### config.mk
export PLATFORM = ihp-sg13g2
export DESIGN_NAME = score_keeper
export DESIGN_NICKNAME = d
export VERILOG_FILES = /design/src/rtl/score_keeper_pkg.sv /design/src/rtl/score_keeper_sat_add_sub.sv /design/src/rtl/score_keeper.sv
export SDC_FILE = /design/constraint.sdc
export NUM_CORES = 1
export LEC_CHECK = 0
export BUFFER_PORTS_ARGS = -buffer_cell sg13g2_buf_2
export CAP_MARGIN = 5
export CELL_PAD_IN_SITES_DETAIL_PLACEMENT = 2
export CELL_PAD_IN_SITES_GLOBAL_PLACEMENT = 2
export CORE_ASPECT_RATIO = 1.75
export CORE_MARGIN = 20
export CORE_UTILIZATION = 35
export CTS_CLUSTER_SIZE = 5
export DETAILED_ROUTE_END_ITERATION = 8
export PLACE_DENSITY_LB_ADDON = 0.1
export SYNTH_ARGS = -nofsm -noshare
export SYNTH_HDL_FRONTEND = slang
export SYNTH_SLANG_ARGS = --single-unit
### constraint.sdc
create_clock -name clk -period 6.5 [get_ports clk]
set_input_delay 0.65 -clock clk [delete_from_list [all_inputs] [get_ports clk]]
set_output_delay 0.65 -clock clk [all_outputs]
set_load 0.01 [all_outputs]
### src/rtl/score_keeper_pkg.sv
// Shared constants and the hit-multiplier helper for the score keeper.
package score_keeper_pkg;

   localparam int ARROW_W     = 4;
   localparam int STATE_W     = 2;
   localparam int VAL_W       = 14;
   localparam int MAX_VAL     = 9999;
   localparam int BASE_POINTS = 10;
   localparam int PENALTY     = 5;
   localparam int COMBO_STEP  = 10;
   localparam int MAX_MULT    = 4;
   localparam int COMBO_SHOW  = 2;
   localparam logic [STATE_W-1:0] ST_RUN = 2'b01;

   // Points for a correct hit, from the combo value before it increments.
   function automatic logic [VAL_W-1:0] hitPoints(input logic [VAL_W-1:0] comboNow);
      logic [VAL_W-1:0] step;
      logic [VAL_W-1:0] mult;
      step = VAL_W'(comboNow / COMBO_STEP);
      mult = (step >= VAL_W'(MAX_MULT - 1)) ? VAL_W'(MAX_MULT) : step + 1'b1;
      return VAL_W'(BASE_POINTS * mult);
   endfunction

endpackage

### src/rtl/score_keeper_sat_add_sub.sv
// 14-bit add/subtract clamped to [0, MAX_VAL]; one extra bit catches overflow and borrow.
module sat_add_sub
   import score_keeper_pkg::*;
(
   input  logic [VAL_W-1:0] a,
   input  logic [VAL_W-1:0] b,
   input  logic             sub,
   output logic [VAL_W-1:0] y
);

   logic [VAL_W:0] sum;
   logic [VAL_W:0] diff;

   always_comb begin
      sum  = {1'b0, a} + {1'b0, b};
      diff = {1'b0, a} - {1'b0, b};
      if (sub)
         y = diff[VAL_W] ? '0 : diff[VAL_W-1:0];
      else
         y = (sum > (VAL_W+1)'(MAX_VAL)) ? VAL_W'(MAX_VAL) : sum[VAL_W-1:0];
   end

endmodule

### src/rtl/score_keeper.sv
// Turns per-beat hit judgements into score, combo and best combo for the display stage.
module score_keeper
   import score_keeper_pkg::*;
(
   input  logic               clk,
   input  logic               reset,
   input  logic [STATE_W-1:0] state,
   input  logic               new_game,
   input  logic               metronome,
   input  logic [ARROW_W-1:0] target_arrow,
   input  logic               correct_hit,
   input  logic               incorrect_hit,
   output logic [VAL_W-1:0]   score,
   output logic [VAL_W-1:0]   combo,
   output logic [VAL_W-1:0]   best_combo,
   output logic               combo_en,
   output logic               miss_pulse
);

   logic metroQ, correctQ, incorrectQ, arrowQ;
   logic judged, windowOpen;
   logic run, beatEdge, correctEdge, incorrectEdge, hitEvt;
   logic [VAL_W-1:0] scoreOperand, scoreSum, comboInc;
   logic [VAL_W-1:0] scoreNext, comboNext;
   logic judgedNext, missNext, openNext;

   assign run           = (state == ST_RUN);
   assign beatEdge      = metronome & ~metroQ;
   assign correctEdge   = correct_hit & ~correctQ;
   assign incorrectEdge = incorrect_hit & ~incorrectQ;
   assign hitEvt        = run & (correctEdge | incorrectEdge) & ~judged;
   assign scoreOperand  = incorrectEdge ? VAL_W'(PENALTY) : hitPoints(combo);

   sat_add_sub scoreUnit (
      .a   (score),
      .b   (scoreOperand),
      .sub (incorrectEdge),
      .y   (scoreSum)
   );

   sat_add_sub comboUnit (
      .a   (combo),
      .b   (VAL_W'(1)),
      .sub (1'b0),
      .y   (comboInc)
   );

   // A hit landing on the closing beat edge belongs to the closing window, so it suppresses the miss.
   always_comb begin
      scoreNext  = score;
      comboNext  = combo;
      judgedNext = judged;
      missNext   = 1'b0;
      openNext   = windowOpen;
      if (run) begin
         if (hitEvt) begin
            scoreNext = scoreSum;
            comboNext = incorrectEdge ? '0 : comboInc;
         end else if (beatEdge && arrowQ && !judged && windowOpen) begin
            comboNext = '0;
            missNext  = 1'b1;
         end
         if (beatEdge) begin
            judgedNext = 1'b0;
            openNext   = 1'b1;
         end else if (hitEvt) begin
            judgedNext = 1'b1;
         end
      end
   end

   always_ff @(posedge clk or posedge reset) begin
      if (reset) begin
         metroQ     <= 1'b0;
         correctQ   <= 1'b0;
         incorrectQ <= 1'b0;
         arrowQ     <= 1'b0;
         judged     <= 1'b0;
         windowOpen <= 1'b0;
         score      <= '0;
         combo      <= '0;
         best_combo <= '0;
         combo_en   <= 1'b0;
         miss_pulse <= 1'b0;
      end else begin
         // Edge history tracks inputs even while paused so resuming never fakes an event.
         metroQ     <= metronome;
         correctQ   <= correct_hit;
         incorrectQ <= incorrect_hit;
         arrowQ     <= |target_arrow;
         combo_en   <= (combo >= VAL_W'(COMBO_SHOW));
         if (new_game) begin
            score      <= '0;
            combo      <= '0;
            judged     <= 1'b0;
            miss_pulse <= 1'b0;
         end else begin
            score      <= scoreNext;
            combo      <= comboNext;
            judged     <= judgedNext;
            windowOpen <= openNext;
            miss_pulse <= missNext;
            if (comboNext > best_combo)
               best_combo <= comboNext;
         end
      end
   end

endmodule

### ihp-sg13g2_excerpts/config.mk
# Excerpt of ihp-sg13g2/config.mk
# A value set with ?= is a default, which the design's own settings replace.
export DONT_USE_CELLS += \
sg13g2_lgcp_1 \
sg13g2_sighold \
sg13g2_slgcp_1 \
sg13g2_dfrbp_2
export IO_PLACER_V ?= Metal2
export IO_PLACER_H ?= Metal3
export CORE_MARGIN ?= 17.5
export PLACE_DENSITY ?= 0.65
export MIN_ROUTING_LAYER    ?= Metal2
export MAX_ROUTING_LAYER    ?= Metal5
### ihp-sg13g2_excerpts/tech.lef
# Excerpt of ihp-sg13g2/lef/sg13g2_tech.lef
LAYER Metal2
  TYPE ROUTING ;
  DIRECTION VERTICAL ;
  PITCH 0.48 ;
  WIDTH 0.20 ;
END Metal2
LAYER Metal3
  TYPE ROUTING ;
  DIRECTION HORIZONTAL ;
  PITCH 0.42 ;
  WIDTH 0.20 ;
END Metal3
LAYER Metal4
  TYPE ROUTING ;
  DIRECTION VERTICAL ;
  PITCH 0.48 ;
  WIDTH 0.20 ;
END Metal4
LAYER Metal5
  TYPE ROUTING ;
  DIRECTION HORIZONTAL ;
  PITCH 0.42 ;
  WIDTH 0.20 ;
END Metal5
# Excerpt of ihp-sg13g2/lef/sg13g2_stdcell.lef
SITE CoreSite
  CLASS CORE ;
  SIZE 0.48 BY 3.78 ;
END CoreSite
### ihp-sg13g2_excerpts/setRC.tcl
# Excerpt of ihp-sg13g2/setRC.tcl
# Resistance in kohm and capacitance in pF, per um of wire. Final timing uses extracted values instead.
set_layer_rc -layer Metal2 -resistance 2.53519E-03 -capacitance 1.69121E-04
set_layer_rc -layer Metal3 -resistance 1.54329E-03 -capacitance 1.82832E-04
set_layer_rc -layer Metal4 -resistance 6.31424E-04 -capacitance 1.66454E-04
set_layer_rc -layer Metal5 -resistance 6.84051E-04 -capacitance 8.57431E-05
set_wire_rc -signal -resistance 2.07259E-03 -capacitance 1.73072E-04
set_wire_rc -clock -resistance 2.48603E-03 -capacitance 1.44812E-04
### ihp-sg13g2_excerpts/cells.lib
/* An excerpt, not the whole library; the values are those that the flow read. Cells: for some kinds
   of gate, the type with the most total area after synthesis (run 1). Some cells of the worst setup
   path after synthesis (run 1) are included. Some of that path's arcs have their delay table, with
   only the index points near the path's slews and loads. Of an arc's conditions, only those that
   set its delay on the path are kept. Everything else is left out. */
/* ihp-sg13g2/lib/sg13g2_stdcell_typ_1p20V_25C.lib */
library (sg13g2_stdcell_typ_1p20V_25C) {
  delay_model : table_lookup;
  capacitive_load_unit (1,pf);
  leakage_power_unit : "1pW";
  time_unit : "1ns";
  voltage_unit : "1V";
  input_threshold_pct_fall : 50;
  input_threshold_pct_rise : 50;
  nom_temperature : 25;
  nom_voltage : 1.2;
  output_threshold_pct_fall : 50;
  output_threshold_pct_rise : 50;
  slew_lower_threshold_pct_fall : 20;
  slew_lower_threshold_pct_rise : 20;
  slew_upper_threshold_pct_fall : 80;
  slew_upper_threshold_pct_rise : 80;
  operating_conditions (sg13g2_stdcell_typ_1p20V_25C) {
    process : 1;
    temperature : 25;
    voltage : 1.2;
  }
  lu_table_template (TIMING_DELAY_7x7ds1) {
    variable_1 : input_net_transition;
    variable_2 : total_output_net_capacitance;
  }
  cell (sg13g2_a221oi_1) {
    area : 14.5152;
    pin (Y) {
      direction : "output";
      function : "!((A1*A2)+(B1*B2)+C1)";
      timing () {
        related_pin : "A2";
        timing_sense : negative_unate;
        timing_type : combinational;
        when : "(A1 * !B1 * !B2 * !C1)";
        cell_fall (TIMING_DELAY_7x7ds1) {
          index_1 ("0.0186, 0.0966, 0.174");
          index_2 ("0.001, 0.0234, 0.039");
          values ( \
            "0.0552026, 0.155315, 0.220844", \
            "0.0883934, 0.192661, 0.25844", \
            "0.112074, 0.226075, 0.293782" \
          );
        }
      }
    }
    pin (A1) {
      direction : "input";
      capacitance : 0.00296655;
      rise_capacitance : 0.00294125;
      fall_capacitance : 0.00299185;
    }
    pin (A2) {
      direction : "input";
      capacitance : 0.00300247;
      rise_capacitance : 0.00305076;
      fall_capacitance : 0.00295419;
    }
    pin (B1) {
      direction : "input";
      capacitance : 0.00292453;
      rise_capacitance : 0.00291621;
      fall_capacitance : 0.00293285;
    }
    pin (B2) {
      direction : "input";
      capacitance : 0.00302059;
      rise_capacitance : 0.00308525;
      fall_capacitance : 0.00295594;
    }
    pin (C1) {
      direction : "input";
      capacitance : 0.0028559;
      rise_capacitance : 0.00293337;
      fall_capacitance : 0.00277843;
    }
  }
  cell (sg13g2_and2_1) {
    area : 9.072;
    pin (X) {
      direction : "output";
      function : "(A*B)";
      timing () {
        related_pin : "B";
        timing_sense : positive_unate;
        timing_type : combinational;
        cell_rise (TIMING_DELAY_7x7ds1) {
          index_1 ("0.0966, 0.174");
          index_2 ("0.001, 0.0234");
          values ( \
            "0.101782, 0.171414", \
            "0.12286, 0.19369" \
          );
        }
      }
    }
    pin (A) {
      direction : "input";
      capacitance : 0.00254256;
      rise_capacitance : 0.00254437;
      fall_capacitance : 0.00254074;
    }
    pin (B) {
      direction : "input";
      capacitance : 0.00253612;
      rise_capacitance : 0.0025895;
      fall_capacitance : 0.00248274;
    }
  }
  cell (sg13g2_buf_4) {
    area : 14.5152;
    pin (X) {
      direction : "output";
      function : "A";
      timing () {
        related_pin : "A";
        timing_sense : positive_unate;
        timing_type : combinational;
        cell_fall (TIMING_DELAY_7x7ds1) {
          index_1 ("0.0186, 0.0966");
          index_2 ("0.001, 0.0936, 0.156");
          values ( \
            "0.0624446, 0.126646, 0.162059", \
            "0.0998451, 0.165055, 0.200625" \
          );
        }
      }
    }
    pin (A) {
      direction : "input";
      capacitance : 0.00370215;
      rise_capacitance : 0.0038592;
      fall_capacitance : 0.00354511;
    }
  }
  cell (sg13g2_dfrbpq_1) {
    area : 48.9888;
    cell_leakage_power : 510.516;
    pin (Q) {
      direction : "output";
      function : "IQ";
    }
    pin (CLK) {
      direction : "input";
      capacitance : 0.00276968;
      rise_capacitance : 0.00296935;
      fall_capacitance : 0.00253673;
    }
    pin (D) {
      direction : "input";
      capacitance : 0.00141962;
      rise_capacitance : 0.00140953;
      fall_capacitance : 0.00142972;
    }
    pin (RESET_B) {
      direction : "input";
      capacitance : 0.00508666;
      rise_capacitance : 0.00509659;
      fall_capacitance : 0.00507838;
    }
    ff (IQ,IQN) {
      clear : "RESET_B'";
      clocked_on : "CLK";
      next_state : "D";
    }
  }
  cell (sg13g2_mux2_1) {
    area : 18.144;
    pin (X) {
      direction : "output";
      function : "(!S*A0)+(S*A1)";
      timing () {
        related_pin : "A0";
        timing_sense : positive_unate;
        timing_type : combinational;
        cell_fall (TIMING_DELAY_7x7ds1) {
          index_1 ("0.0186, 0.0966, 0.174");
          index_2 ("0.001, 0.0234, 0.039");
          values ( \
            "0.0971854, 0.171616, 0.209093", \
            "0.128783, 0.204304, 0.241968", \
            "0.152721, 0.23051, 0.268471" \
          );
        }
      }
    }
    pin (A0) {
      direction : "input";
      capacitance : 0.00278055;
      rise_capacitance : 0.00282301;
      fall_capacitance : 0.00273808;
    }
    pin (A1) {
      direction : "input";
      capacitance : 0.00288461;
      rise_capacitance : 0.0029269;
      fall_capacitance : 0.00284232;
    }
    pin (S) {
      direction : "input";
      capacitance : 0.00505031;
      rise_capacitance : 0.00509659;
      fall_capacitance : 0.00500403;
    }
  }
  cell (sg13g2_nor2_1) {
    area : 7.2576;
    cell_leakage_power : 82.9235;
    pin (Y) {
      direction : "output";
      function : "!(A+B)";
    }
    pin (A) {
      direction : "input";
      capacitance : 0.00304068;
      rise_capacitance : 0.00301218;
      fall_capacitance : 0.00306918;
    }
    pin (B) {
      direction : "input";
      capacitance : 0.00291906;
      rise_capacitance : 0.00299277;
      fall_capacitance : 0.00284534;
    }
  }
  cell (sg13g2_o21ai_1) {
    area : 9.072;
    cell_leakage_power : 126.64;
    pin (Y) {
      direction : "output";
      function : "!((A1+A2)*B1)";
    }
    pin (A1) {
      direction : "input";
      capacitance : 0.00337155;
      rise_capacitance : 0.00346418;
      fall_capacitance : 0.00327892;
    }
    pin (A2) {
      direction : "input";
      capacitance : 0.0033406;
      rise_capacitance : 0.00352754;
      fall_capacitance : 0.00315366;
    }
    pin (B1) {
      direction : "input";
      capacitance : 0.00320963;
      rise_capacitance : 0.00329962;
      fall_capacitance : 0.00311964;
    }
  }
}
Cells and area after synthesis (run 1), for the excerpt's cell types

Instances and area:

| cell                          | number | total area (µm²) |
|---|---|---|
| dfrbpq_1                      | 50     | 2449.4 |
| o21ai_1                       | 75     | 680.4 |
| nor2_1                        | 87     | 631.4 |
| a221oi_1                      | 28     | 406.4 |
| mux2_1                        | 13     | 235.9 |
| and2_1                        | 21     | 190.5 |
| buf_4                         | 9      | 130.6 |
| types not in the excerpt (29) | 489    | 4678.4 |
| total                         | 772    | 9403.1 |

Worst setup path after synthesis (run 1), arc by arc

No wires, ideal clock.

Path kind: reg2reg
Clock arrival at the launching flip-flop: 0.0000 ns

Arcs:

| cell             | arc      | edge in and out | slew at the input (ns) | fanout | output load (pF) | arc delay (ns) | arrival at the output (ns) |
|---|---|---|---|---|---|---|---|
| dfrbpq_1         | CLK to Q | rise to fall    | 0.0000                 | 2      | 0.0184           | 0.1879         | 0.1879 |
| buf_8            | A to X   | fall to fall    | 0.0644                 | 6      | 0.0211           | 0.0920         | 0.2800 |
| and2_1           | B to X   | fall to fall    | 0.0250                 | 1      | 0.0036           | 0.0708         | 0.3508 |
| buf_4            | A to X   | fall to fall    | 0.0229                 | 6      | 0.0164           | 0.0752         | 0.4260 |
| mux2_1           | A0 to X  | fall to fall    | 0.0277                 | 3      | 0.0089           | 0.1273         | 0.5533 |
| a221oi_1         | A2 to Y  | fall to rise    | 0.0521                 | 1      | 0.0035           | 0.1536         | 0.7069 |
| o21ai_1          | A1 to Y  | rise to fall    | 0.1133                 | 1      | 0.0026           | 0.0843         | 0.7912 |
| buf_2            | A to X   | fall to fall    | 0.0457                 | 7      | 0.0184           | 0.0971         | 0.8883 |
| and3_1           | B to X   | fall to fall    | 0.0416                 | 1      | 0.0055           | 0.0881         | 0.9765 |
| a21oi_2          | B1 to Y  | fall to rise    | 0.0303                 | 7      | 0.0201           | 0.1019         | 1.0784 |
| and2_1           | B to X   | rise to rise    | 0.1108                 | 1      | 0.0027           | 0.1108         | 1.1892 |
| buf_2            | A to X   | rise to rise    | 0.0273                 | 5      | 0.0165           | 0.0840         | 1.2732 |
| [... 3 more ...] | -        | -               | -                      | -      | -                | -              | - |
| buf_2            | A to X   | rise to rise    | 0.1052                 | 5      | 0.0152           | 0.1184         | 1.9194 |
| a221oi_1         | A2 to Y  | rise to fall    | 0.0457                 | 4      | 0.0108           | 0.1114         | 2.0308 |
| a221oi_1         | A2 to Y  | fall to rise    | 0.1136                 | 1      | 0.0033           | 0.1741         | 2.2049 |
| o21ai_1          | B1 to Y  | rise to fall    | 0.1132                 | 4      | 0.0174           | 0.1404         | 2.3453 |
| a221oi_1         | B2 to Y  | fall to rise    | 0.1236                 | 4      | 0.0141           | 0.2624         | 2.6078 |
| xnor2_1          | B to Y   | rise to fall    | 0.2458                 | 2      | 0.0049           | 0.1163         | 2.7241 |
| and4_1           | D to X   | fall to fall    | 0.0653                 | 1      | 0.0029           | 0.1046         | 2.8287 |
| a221oi_1         | B1 to Y  | fall to rise    | 0.0248                 | 1      | 0.0039           | 0.1232         | 2.9519 |
| buf_4            | A to X   | rise to rise    | 0.1187                 | 7      | 0.0268           | 0.1426         | 3.0945 |
| nor2_2           | B to Y   | rise to fall    | 0.0474                 | 5      | 0.0175           | 0.0529         | 3.1473 |
| nor4_2           | A to Y   | fall to rise    | 0.0611                 | 1      | 0.0031           | 0.1377         | 3.2850 |
| a21oi_1          | A2 to Y  | rise to fall    | 0.0903                 | 1      | 0.0014           | 0.0722         | 3.3572 |

Arrival time: 3.3572 ns
Data required time: 6.3708 ns
Path slack: 3.0136 ns

==> run metrics, run 1 <==
cell row count 56; Fin Setup TNS 0 ns; Die Height approximately 260 microns; initial antenna violation count 0; Root Driver buf_8; Vias/cell approximately 7.2; outcome complete, no violations; post-synthesis sequential area ratio 0.260; I/O pin count between 50 and 60; cts hold-fix bufs 0; I/O Buffers 55; critical path arrival 5.39 ns; fin nets around 830; Tmin final about 5.3 ns; Hold Violations, Final 0; WP data required roughly 6.6 ns; Finished Core Util 0.378; Fin Clk Skew ~0.0038 ns; kind of critical path register to register; gr ovfl total 0; delay-heaviest family, CP compound AO/OA/AOI/OAI gates; CP Capture Type register; MaxCap Viol Count 0; Peak supply drop between 1 and 1.5 mV; routed len/inst between 30 and 40 microns; Cells after Synth between 700 and 800; First-pass DRT Iterations 4; mean post-synth cell area ~12 sq um; Leak Pwr between 1000 and 1500 nW; max frequency 187 MHz; clock insertion delay at the later pin of the skew report approximately 0.18 ns; first-pass GRT wire length between 40,000 and 50,000 microns; H-tree depth 3; vias in the first global route 6,065; share of cells above drive strength 1 0.0908; CTS Buffer Depth 2; Final setup viols 0; WP buf/inv 3; synth unique cells 36; Cell Area, Synth between 9000 and 10,000 sq um; Vias 5,985; Layout area overhead 5.02%; die extent in x 164 microns; Die ar. between 40,000 and 50,000 sq um; dpl hpwl between 20,000 and 25,000 microns; setup bufs post-CTS 0; Reg clk slew, reported paths around 0.030 ns; clock sinks 50; CP max-delay cell a221oi_1; Synth Flop Type dfrbpq_1; crit-path max cell delay roughly 0.55 ns; total CTS buffers 9; pwr dens ~70 nW/um^2; period utilization 0.822; Max-Slew Margin vs Limit 0.758; Tap Count 0; Routed Antenna Nets 0; filler cell count in the final layout between 1,500 and 2,000; crit start category register; largest net degree at the start of global routing 9; worst-path fanout max 8; Mapped Nets between 700 and 800; post-CTS sizing 0; Initial Utilization 0.360; Tot GR Track Use 0.0918; Post-Route WL between 20,000 and 30,000 microns; post-route insts no fill approximately 830; synth warn 1; Routability Congestion 0.519; DRT iter0 DRCs 353; CTS tree done; Slew @ Worst Pin roughly 0.6 ns; crit-path cells buf_1, nor2_1, a22oi_1, nand2_1, a221oi_1, a221oi_1, a221oi_1, buf_1, buf_1, nand3_1, and3_1, or4_1, a221oi_1, a221oi_1, a221oi_1, o21ai_1, a221oi_1, nor2_1, a221oi_1, nor2_2, nor4_2, a21oi_1; most frequent CP cell a221oi_1; pins over their fanout limit 0; Residual DRC 0; Antenna diodes 0; Floorplan Core Area ~26,000 sq um; total design power about 700 uW; RSZ-0062 raised after global routing no; final slew viol count 0; #FFs+latches synth 50; placed cell count roughly 810; hold crit path type register to register
metrics by stage:
stage                     cell area [sq um]  worst slack, ns  hold WS, ns
after floorplan                        9400             3.01        0.261
after global placement                 9630             1.52        0.276
after detailed placement               9630             1.31        0.280
after CTS                              9880             1.29        0.290
after global routing                   9880            0.722        0.307
final                                  9880             1.16        0.292
synth_stat cells (all sizes together), types with 4 or more instances:
master  number  area, sq um
nor3        31          281
a22oi       26          282
dfrbpq      50         2450
or4          4         58.1
nand2       67          494
a21o        29          368
and2        21          191
o21ai       75          680
and3        12          152
buf         77          715
nor2        88          642
nor2b       14          131
xor2         7          102
a21oi       64          597
nor4        17          196
nand2b      15          147
mux2        13          236
xnor2       17          247
or2         16          145
nand3       35          318
a221oi      28          406
inv         37          201
nand4       14          152
and4        12          174
power breakdown:
part / internal (mW) / total (mW) / switching [mW]
Sequential: 0.424 / 0.432 / 0.00746
Clock: 0.105 / 0.189 / 0.0831
Combinational: 0.0277 / 0.0788 / 0.0509
final timing paths:
check,from,end,slack [ns],cells past startpoint
worst max-delay path,combo[9]$_DFF_PP0_,score[10]$_DFFE_PP0P_,1.16,22
worst min-delay path,windowOpen$_DFFE_PP0P_,windowOpen$_DFFE_PP0P_,0.29,1
worst max register to register,combo[9]$_DFF_PP0_,score[10]$_DFFE_PP0P_,1.16,22
worst min register to register,windowOpen$_DFFE_PP0P_,windowOpen$_DFFE_PP0P_,0.29,1
max in group asynchronous,reset,score[5]$_DFFE_PP0P_,4.91,5
min in group asynchronous,reset,windowOpen$_DFFE_PP0P_,0.84,2
sequential cells by signal (all words and copies together), names as in the netlist:
signal / cells
correctQ: 1
score: 14
combo: 14
best_combo: 14
metroQ: 1
combo_en: 1
arrowQ: 1
incorrectQ: 1
windowOpen: 1
miss_pulse: 1
judged: 1
final cells by class:
class                   count  area (sq um)  share of cell area
clock buffers               9           212              0.0215
clock inverters             6          32.7             0.00331
inverters                  37           201              0.0204
multi-input cells         608          6040               0.611
flip-flops and latches     50          2450               0.248
repair buffers            116           942              0.0954
routing by layer:
metal,wire [microns],GRT usage
Metal5,0,0
Metal4,1110,0.00182
Metal3,10300,0.116
Metal2,17200,0.266
cells in the final DEF, fill, tap and decap left out, drive strengths merged, types with 12 or more instances in the layout:
| cell type | n |
|---|---|
| buf | 125 |
| nor2 | 88 |
| o21ai | 75 |
| nand2 | 67 |
| a21oi | 64 |
| dfrbpq | 50 |
| inv | 43 |
| nand3 | 35 |
| nor3 | 31 |
| a21o | 29 |
| a221oi | 28 |
| a22oi | 26 |
| and2 | 21 |
| xnor2 | 17 |
| nor4 | 17 |
| or2 | 16 |
| nand2b | 15 |
| nand4 | 14 |
| nor2b | 14 |
| mux2 | 13 |
| and4 | 12 |
| and3 | 12 |
kinds of logic (layout without fill, tap and decap cells):
group / count (synthesis) / after routing / share of synthesized area
simple gates: 349 / 349 / 0.332
compound gates: 222 / 222 / 0.248
buf+inv: 114 / 168 / 0.0974
flops: 50 / 50 / 0.260
xor+xnor: 24 / 24 / 0.0370
mux: 13 / 13 / 0.0251
(Power assumes the default switching activity.)
==> run 2: changes to the inputs <==
--- a/config.mk
+++ b/config.mk
@@ -11,7 +11,7 @@
 export CELL_PAD_IN_SITES_GLOBAL_PLACEMENT = 2
 export CORE_ASPECT_RATIO = 1.75
 export CORE_MARGIN = 20
-export CORE_UTILIZATION = 35
+export CORE_UTILIZATION = 34
 export CTS_CLUSTER_SIZE = 5
 export DETAILED_ROUTE_END_ITERATION = 8
 export PLACE_DENSITY_LB_ADDON = 0.1
==> constraint.sdc (replaced) <==
create_clock -name clk -period 4.75 [get_ports clk]
set_input_delay 0.475 -clock clk [delete_from_list [all_inputs] [get_ports clk]]
set_output_delay 0.475 -clock clk [all_outputs]
set_load 0.01 [all_outputs]
==> run 2 against run 1 <==
Net effect:
- sequential cell count stayed put
- first-iteration DRC count is 6.5% higher
- core utilization is 0.51 points lower
- power is 37% higher
- wire length is 5.5% higher
- fmax is 20% higher
- combinational power is 38% higher
- sequential share of layout area is 0.48 points lower
- die area is 2.4% higher
- via count is 1.8% higher
- worst setup slack worse by 0.87 ns
- sequential power is 37% higher
- largest cell class unchanged
- largest power group unchanged
==> run metrics, run 2 (synthesis results as in run 1) <==
period utilization 0.940 (+0.117); pins over their fanout limit 0 (unchanged); most frequent cells in the layout 87 x nor2_1, 75 x o21ai_1, 72 x buf_1; kind of critical path register to register; dpl hpwl 24,900 microns (+4.0%); worst-path fanout max 8 (unchanged); Die ar. 43,100 sq um (+2.4%); commonest non-fill, non-tap cell in the layout nor2_1; I/O pin count 56 (unchanged); post-route insts no fill 848 (+2.7%); Area after DPL 9690 sq um (+0.57%); Routed Antenna Nets 0 (unchanged); CTS Buffer Depth 2 (unchanged); vias in the first global route 6,110 (+0.74%); Leak Pwr 1060 nW (+4.6%); max frequency 224 MHz (+20%); Tmin final 4.46 ns (-0.881 ns); total CTS buffers 9 (unchanged); Final setup viols 0 (unchanged); cts hold-fix bufs 0 (unchanged); Vias/cell 7.19 (-0.84%); Post-Route WL 30,100 microns (+5.5%); first-pass GRT wire length 45,600 microns (+4.0%); MaxCap Viol Count 0 (unchanged); cell row count 57 (+1.8%); filler cell count in the final layout 1,989 (+2.7%); Floorplan Core Area 27,000 sq um (+3.4%); outcome complete, no violations; Layout area overhead 7.10%; CP Capture Type register; Peak supply drop 2.04 mV (+51%); Tap Count 0 (unchanged); Routability Congestion 0.524 (+0.81%); share of cells above drive strength 1 0.101 (+0.0106); Max-Slew Margin vs Limit 0.774 (+0.0157); Antenna diodes 0 (unchanged); crit start category register; WP data required 4.80 ns (-1.75 ns); H-tree depth 3 (unchanged); hold crit path type register to register; pwr dens 95.2 nW/um^2 (+34%); Top Registers best_combo: 14 flops, combo: 14 flops, score: 14 flops; Reg clk slew, reported paths 0.03 ns (about the same); Residual DRC 0 (unchanged); DRT iter0 DRCs 376 (+6.5%); Slew @ Worst Pin 0.567 ns (-0.0394 ns); Tot GR Track Use 0.0918 (about the same); routed len/inst 35.5 microns (+2.7%); die extent in x 166 microns (+1.1%); Vias 6,093 (+1.8%); I/O Buffers 55 (unchanged); critical path arrival 4.51 ns (-0.88 ns); final slew viol count 0 (unchanged); clock insertion delay at the later pin of the skew report 0.18 ns (about the same); fin nets 856 (+2.6%); gr ovfl total 0 (unchanged); Finished Core Util 0.373 (-0.00507); Initial Utilization 0.348 (-0.0117); largest net degree at the start of global routing 9 (unchanged); Hold Violations, Final 0 (unchanged); hold slack 0.285 ns (-0.00742 ns); placed cell count 818 (+0.86%); Die Height 260 microns (+1.2%); Fin Clk Skew 0.00351 ns (-0.000252 ns); initial antenna violation count 0 (unchanged); First-pass DRT Iterations 5 (+1); Root Driver buf_8; clock sinks 50 (unchanged); Design Area, Final 10,100 sq um (+2.0%); CTS tree done
==> run 2: report_power, final <==
group / switching (mW) / internal, mW
registers: 0.0104 / 0.581
logic: 0.0701 / 0.0388
clock network: 0.114 / 0.143
total: 0.195 / 0.763
==> run 2: layout make-up <==
cell class / count / area, sq um / area share
Timing Repair Buffer: 138 / 1140 / 0.113
Multi-Input combinational cell: 608 / 6040 / 0.600
Clock buffer: 9 / 212 / 0.0211
Sequential cell: 50 / 2450 / 0.243
Clock inverter: 6 / 32.7 / 0.00324
Inverter: 37 / 201 / 0.0200
==> run 2: through the flow <==
stage                     total power, mW  TNS [ns]  setup WS (ns)
after global routing                0.993    -0.172        -0.0722
after floorplan                     0.662         0           1.26
after CTS                           0.965         0        0.00313
final                               0.959         0          0.287
after detailed placement            0.705     -2.54         -0.294
after global placement              0.703   -0.0424        -0.0214
==> run 2: path summary, 6_finish.rpt <==
path,startpoint,endpoint,slack [ns],cells past startpoint
setup reg to reg,combo[9]$_DFF_PP0_,score[1]$_DFFE_PP0P_,0.29,25
max in group asynchronous,reset,best_combo[2]$_DFFE_PP0P_,3.30,5
hold reg to reg,windowOpen$_DFFE_PP0P_,windowOpen$_DFFE_PP0P_,0.29,1
min in group asynchronous,reset,score[8]$_DFFE_PP0P_,0.61,2
hold / removal,windowOpen$_DFFE_PP0P_,windowOpen$_DFFE_PP0P_,0.29,1
setup / recovery,combo[9]$_DFF_PP0_,score[1]$_DFFE_PP0P_,0.29,25
==> run 2: critical path, stage by stage (launching register included) <==
cell and delay (ns):
dfrbpq_1 0.26, buf_1 0.20, mux2_1 0.20, a221oi_1 0.16, a22oi_1 0.22, mux2_1 0.17
a221oi_1 0.24, buf_2 0.19, buf_1 0.12, a21oi_1 0.12, a21o_1 0.14, a221oi_1 0.19
o21ai_1 0.19, a221oi_1 0.29, nor2_1 0.13, o21ai_1 0.28, a221oi_1 0.15, buf_2 0.15
xnor2_1 0.12, and4_1 0.11, a221oi_1 0.16, buf_2 0.16, buf_1 0.12, nand3_1 0.10
a21oi_1 0.11, nor4_1 0.06
==> run 2: timing repair <==
action	CTS	global route
gates resized for setup	0	0
setup buffers	4	11
endpoints found under the setup margin	12	12
pin swaps	3	5
==> run 2: layer usage <==
layer,wire length (microns),vias up,global-route usage,share of wire
Metal5,0,-,0,0
Metal4,1750,0,0.0106,0.058
Metal3,10400,190,0.109,0.35
Metal2,18000,2983,0.268,0.60
Metal1,-,2920,-,-
==> run 3: changes to the inputs <==
==> constraint.sdc (replaced) <==
create_clock -name clk -period 4.75 [get_ports clk]
set_input_delay 0.2375 -clock clk [delete_from_list [all_inputs] [get_ports clk]]
set_output_delay 0.2375 -clock clk [all_outputs]
set_load 0.01 [all_outputs]
==> run 3 against run 2 <==
Net effect:
- sequential share of layout area about the same
- largest power group unchanged
- wire length down 0.62%
- critical path depth is 2 higher
- design area decreased by 0.16%
- critical endpoint unchanged
==> run metrics, run 3 (synthesis results as in run 1) <==
MaxCap Viol Count 0 (unchanged); hold slack 0.151 ns (-0.134 ns); dpl hpwl 24,900 microns (+0.14%); outcome complete, no violations; die extent in x 166 microns (unchanged); kind of critical path register to register; pins over their fanout limit 0 (unchanged); Vias/cell 7.17 (-0.20%); Root Driver buf_8; CP Launch Point combo[12]$_DFF_PP0_; Max-Slew Margin vs Limit 0.787 (+0.0130); final slew viol count 0 (unchanged); Slew @ Worst Pin 0.534 ns (-0.0327 ns); critical path arrival 4.48 ns (-0.03 ns); Fin Clk Skew 0.00502 ns (+0.00151 ns); Leak Pwr 1060 nW (about the same); Hold Startpoint metronome; vias in the first global route 5,993 (-1.9%); CTS tree done; CP max-delay cell o21ai_1; DRT iter0 DRCs 476 (+27%); routed len/inst 35.3 microns (-0.74%); hold crit path type input port to register; CTS Buffer Depth 2 (unchanged); clock sinks 50 (unchanged); cell row count 57 (unchanged); period utilization 0.932 (-0.00745); most frequent cells in the layout 87 x nor2_1, 77 x buf_1, 75 x o21ai_1; CP Capture Type register; gr ovfl total 0 (unchanged); Metal4 routed WL 1020 microns (-42%); Die ar. 43,100 sq um (unchanged); I/O Buffers 55 (unchanged); First-pass DRT Iterations 5 (unchanged); WP data required 4.80 ns (about the same); I/O pin count 56 (unchanged); Peak supply drop 5.10 mV (+150%); Routed Antenna Nets 0 (unchanged); Die Height 260 microns (unchanged); first-pass GRT wire length 45,000 microns (-1.3%); commonest non-fill, non-tap cell in the layout nor2_1; Post-Route WL 30,000 microns (-0.62%); pwr dens 95.6 nW/um^2 (+0.42%); Hold Violations, Final 0 (unchanged); worst reg2reg path depth 27 (+8.0%); placed cell count 819 (+0.12%); Tot GR Track Use 0.0914 (-0.000429); initial antenna violation count 0 (unchanged); crit start category register; share of cells above drive strength 1 0.0966 (-0.00483); Stages on worst setup path 27 (+8.0%); H-tree depth 3 (unchanged); FF-to-FF Start combo[12]$_DFF_PP0_; Routability Congestion 0.528 (+0.90%); Reg clk slew, reported paths 0.03 ns (about the same); RSZ-0062 raised after global routing no; fin nets 857 (+0.12%); Top Registers best_combo: 14 flops, combo: 14 flops, score: 14 flops; Layout area overhead 6.93%; Metal2 wire length 18,300 microns (+1.9%); Final setup viols 0 (unchanged); Antenna diodes 0 (unchanged); total CTS buffers 9 (unchanged); Tap Count 0 (unchanged); WHS Path Cells 1 (unchanged); WP buf/inv 8 (+2); worst-path fanout max 8 (unchanged); post-route insts no fill 849 (+0.12%); Floorplan Core Area 27,000 sq um (unchanged); cts hold-fix bufs 0 (unchanged); Tmin final 4.43 ns (-0.0354 ns); delay-heaviest family, CP simple AND/OR/NAND/NOR gates; routed wl Metal3 10,600 microns (+1.9%); Residual DRC 0 (unchanged); Vias 6,088 (-0.082%); crit-path max cell delay 0.34 ns (+0.05 ns); max frequency 226 MHz (+0.80%); Initial Utilization 0.348 (unchanged); clock insertion delay at the later pin of the skew report 0.18 ns (about the same); largest net degree at the start of global routing 9 (unchanged)
[run 3: repair_timing]
item                       CTS  global route
setup buffers                4            11
pin swaps                    2             5
setup endpoints to repair   12            13
resized for setup            0             0
[run 3: layout make-up]
cell class | count | area [sq um]
Clock buffer | 9 | 212
Clock inverter | 6 | 32.7
Fill cell | 1986 | 16900
Inverter | 37 | 201
Multi-Input combinational cell | 608 | 6040
Sequential cell | 50 | 2450
Timing Repair Buffer | 139 | 1120
[run 3: per-stage QoR]
| step | util | worst slack (ns) | cell area [sq um] | total power [mW] | TNS [ns] |
|---|---|---|---|---|---|
| after global routing | 0.373 | 0.0114 | 10100 | 0.994 | 0 |
| after floorplan | - | 1.26 | 9400 | 0.662 | 0 |
| final | 0.373 | 0.323 | 10100 | 0.961 | 0 |
| after CTS | 0.369 | 0.0270 | 9970 | 0.966 | 0 |
| after global placement | 0.359 | -0.0799 | 9690 | 0.704 | -0.430 |
| after detailed placement | 0.359 | -0.217 | 9690 | 0.707 | -1.66 |
[run 3: power breakdown]
group	switching, mW	total (mW)	internal [mW]
registers	0.0107	0.591	0.581
logic	0.0713	0.111	0.0393
clock network	0.115	0.259	0.143
[run 3: final timing paths]
kind	slack, ns	end
setup / recovery	0.32	score[1]$_DFFE_PP0P_
hold / removal	0.15	metroQ$_DFF_PP0_
setup reg to reg	0.32	score[1]$_DFFE_PP0P_
hold reg to reg	0.29	windowOpen$_DFFE_PP0P_
max in group asynchronous	3.31	combo[6]$_DFF_PP0_
min in group asynchronous	0.36	metroQ$_DFF_PP0_
[run 3: per-layer routing]
| metal | global-route usage | share of wire | up-vias |
|---|---|---|---|
| Metal2 | 0.274 | 0.61 | 3022 |
| Metal3 | 0.110 | 0.35 | 143 |
| Metal4 | 0.00187 | 0.034 | 0 |
| Metal5 | 0 | 0 | - |
| Metal1 | - | - | 2923 |
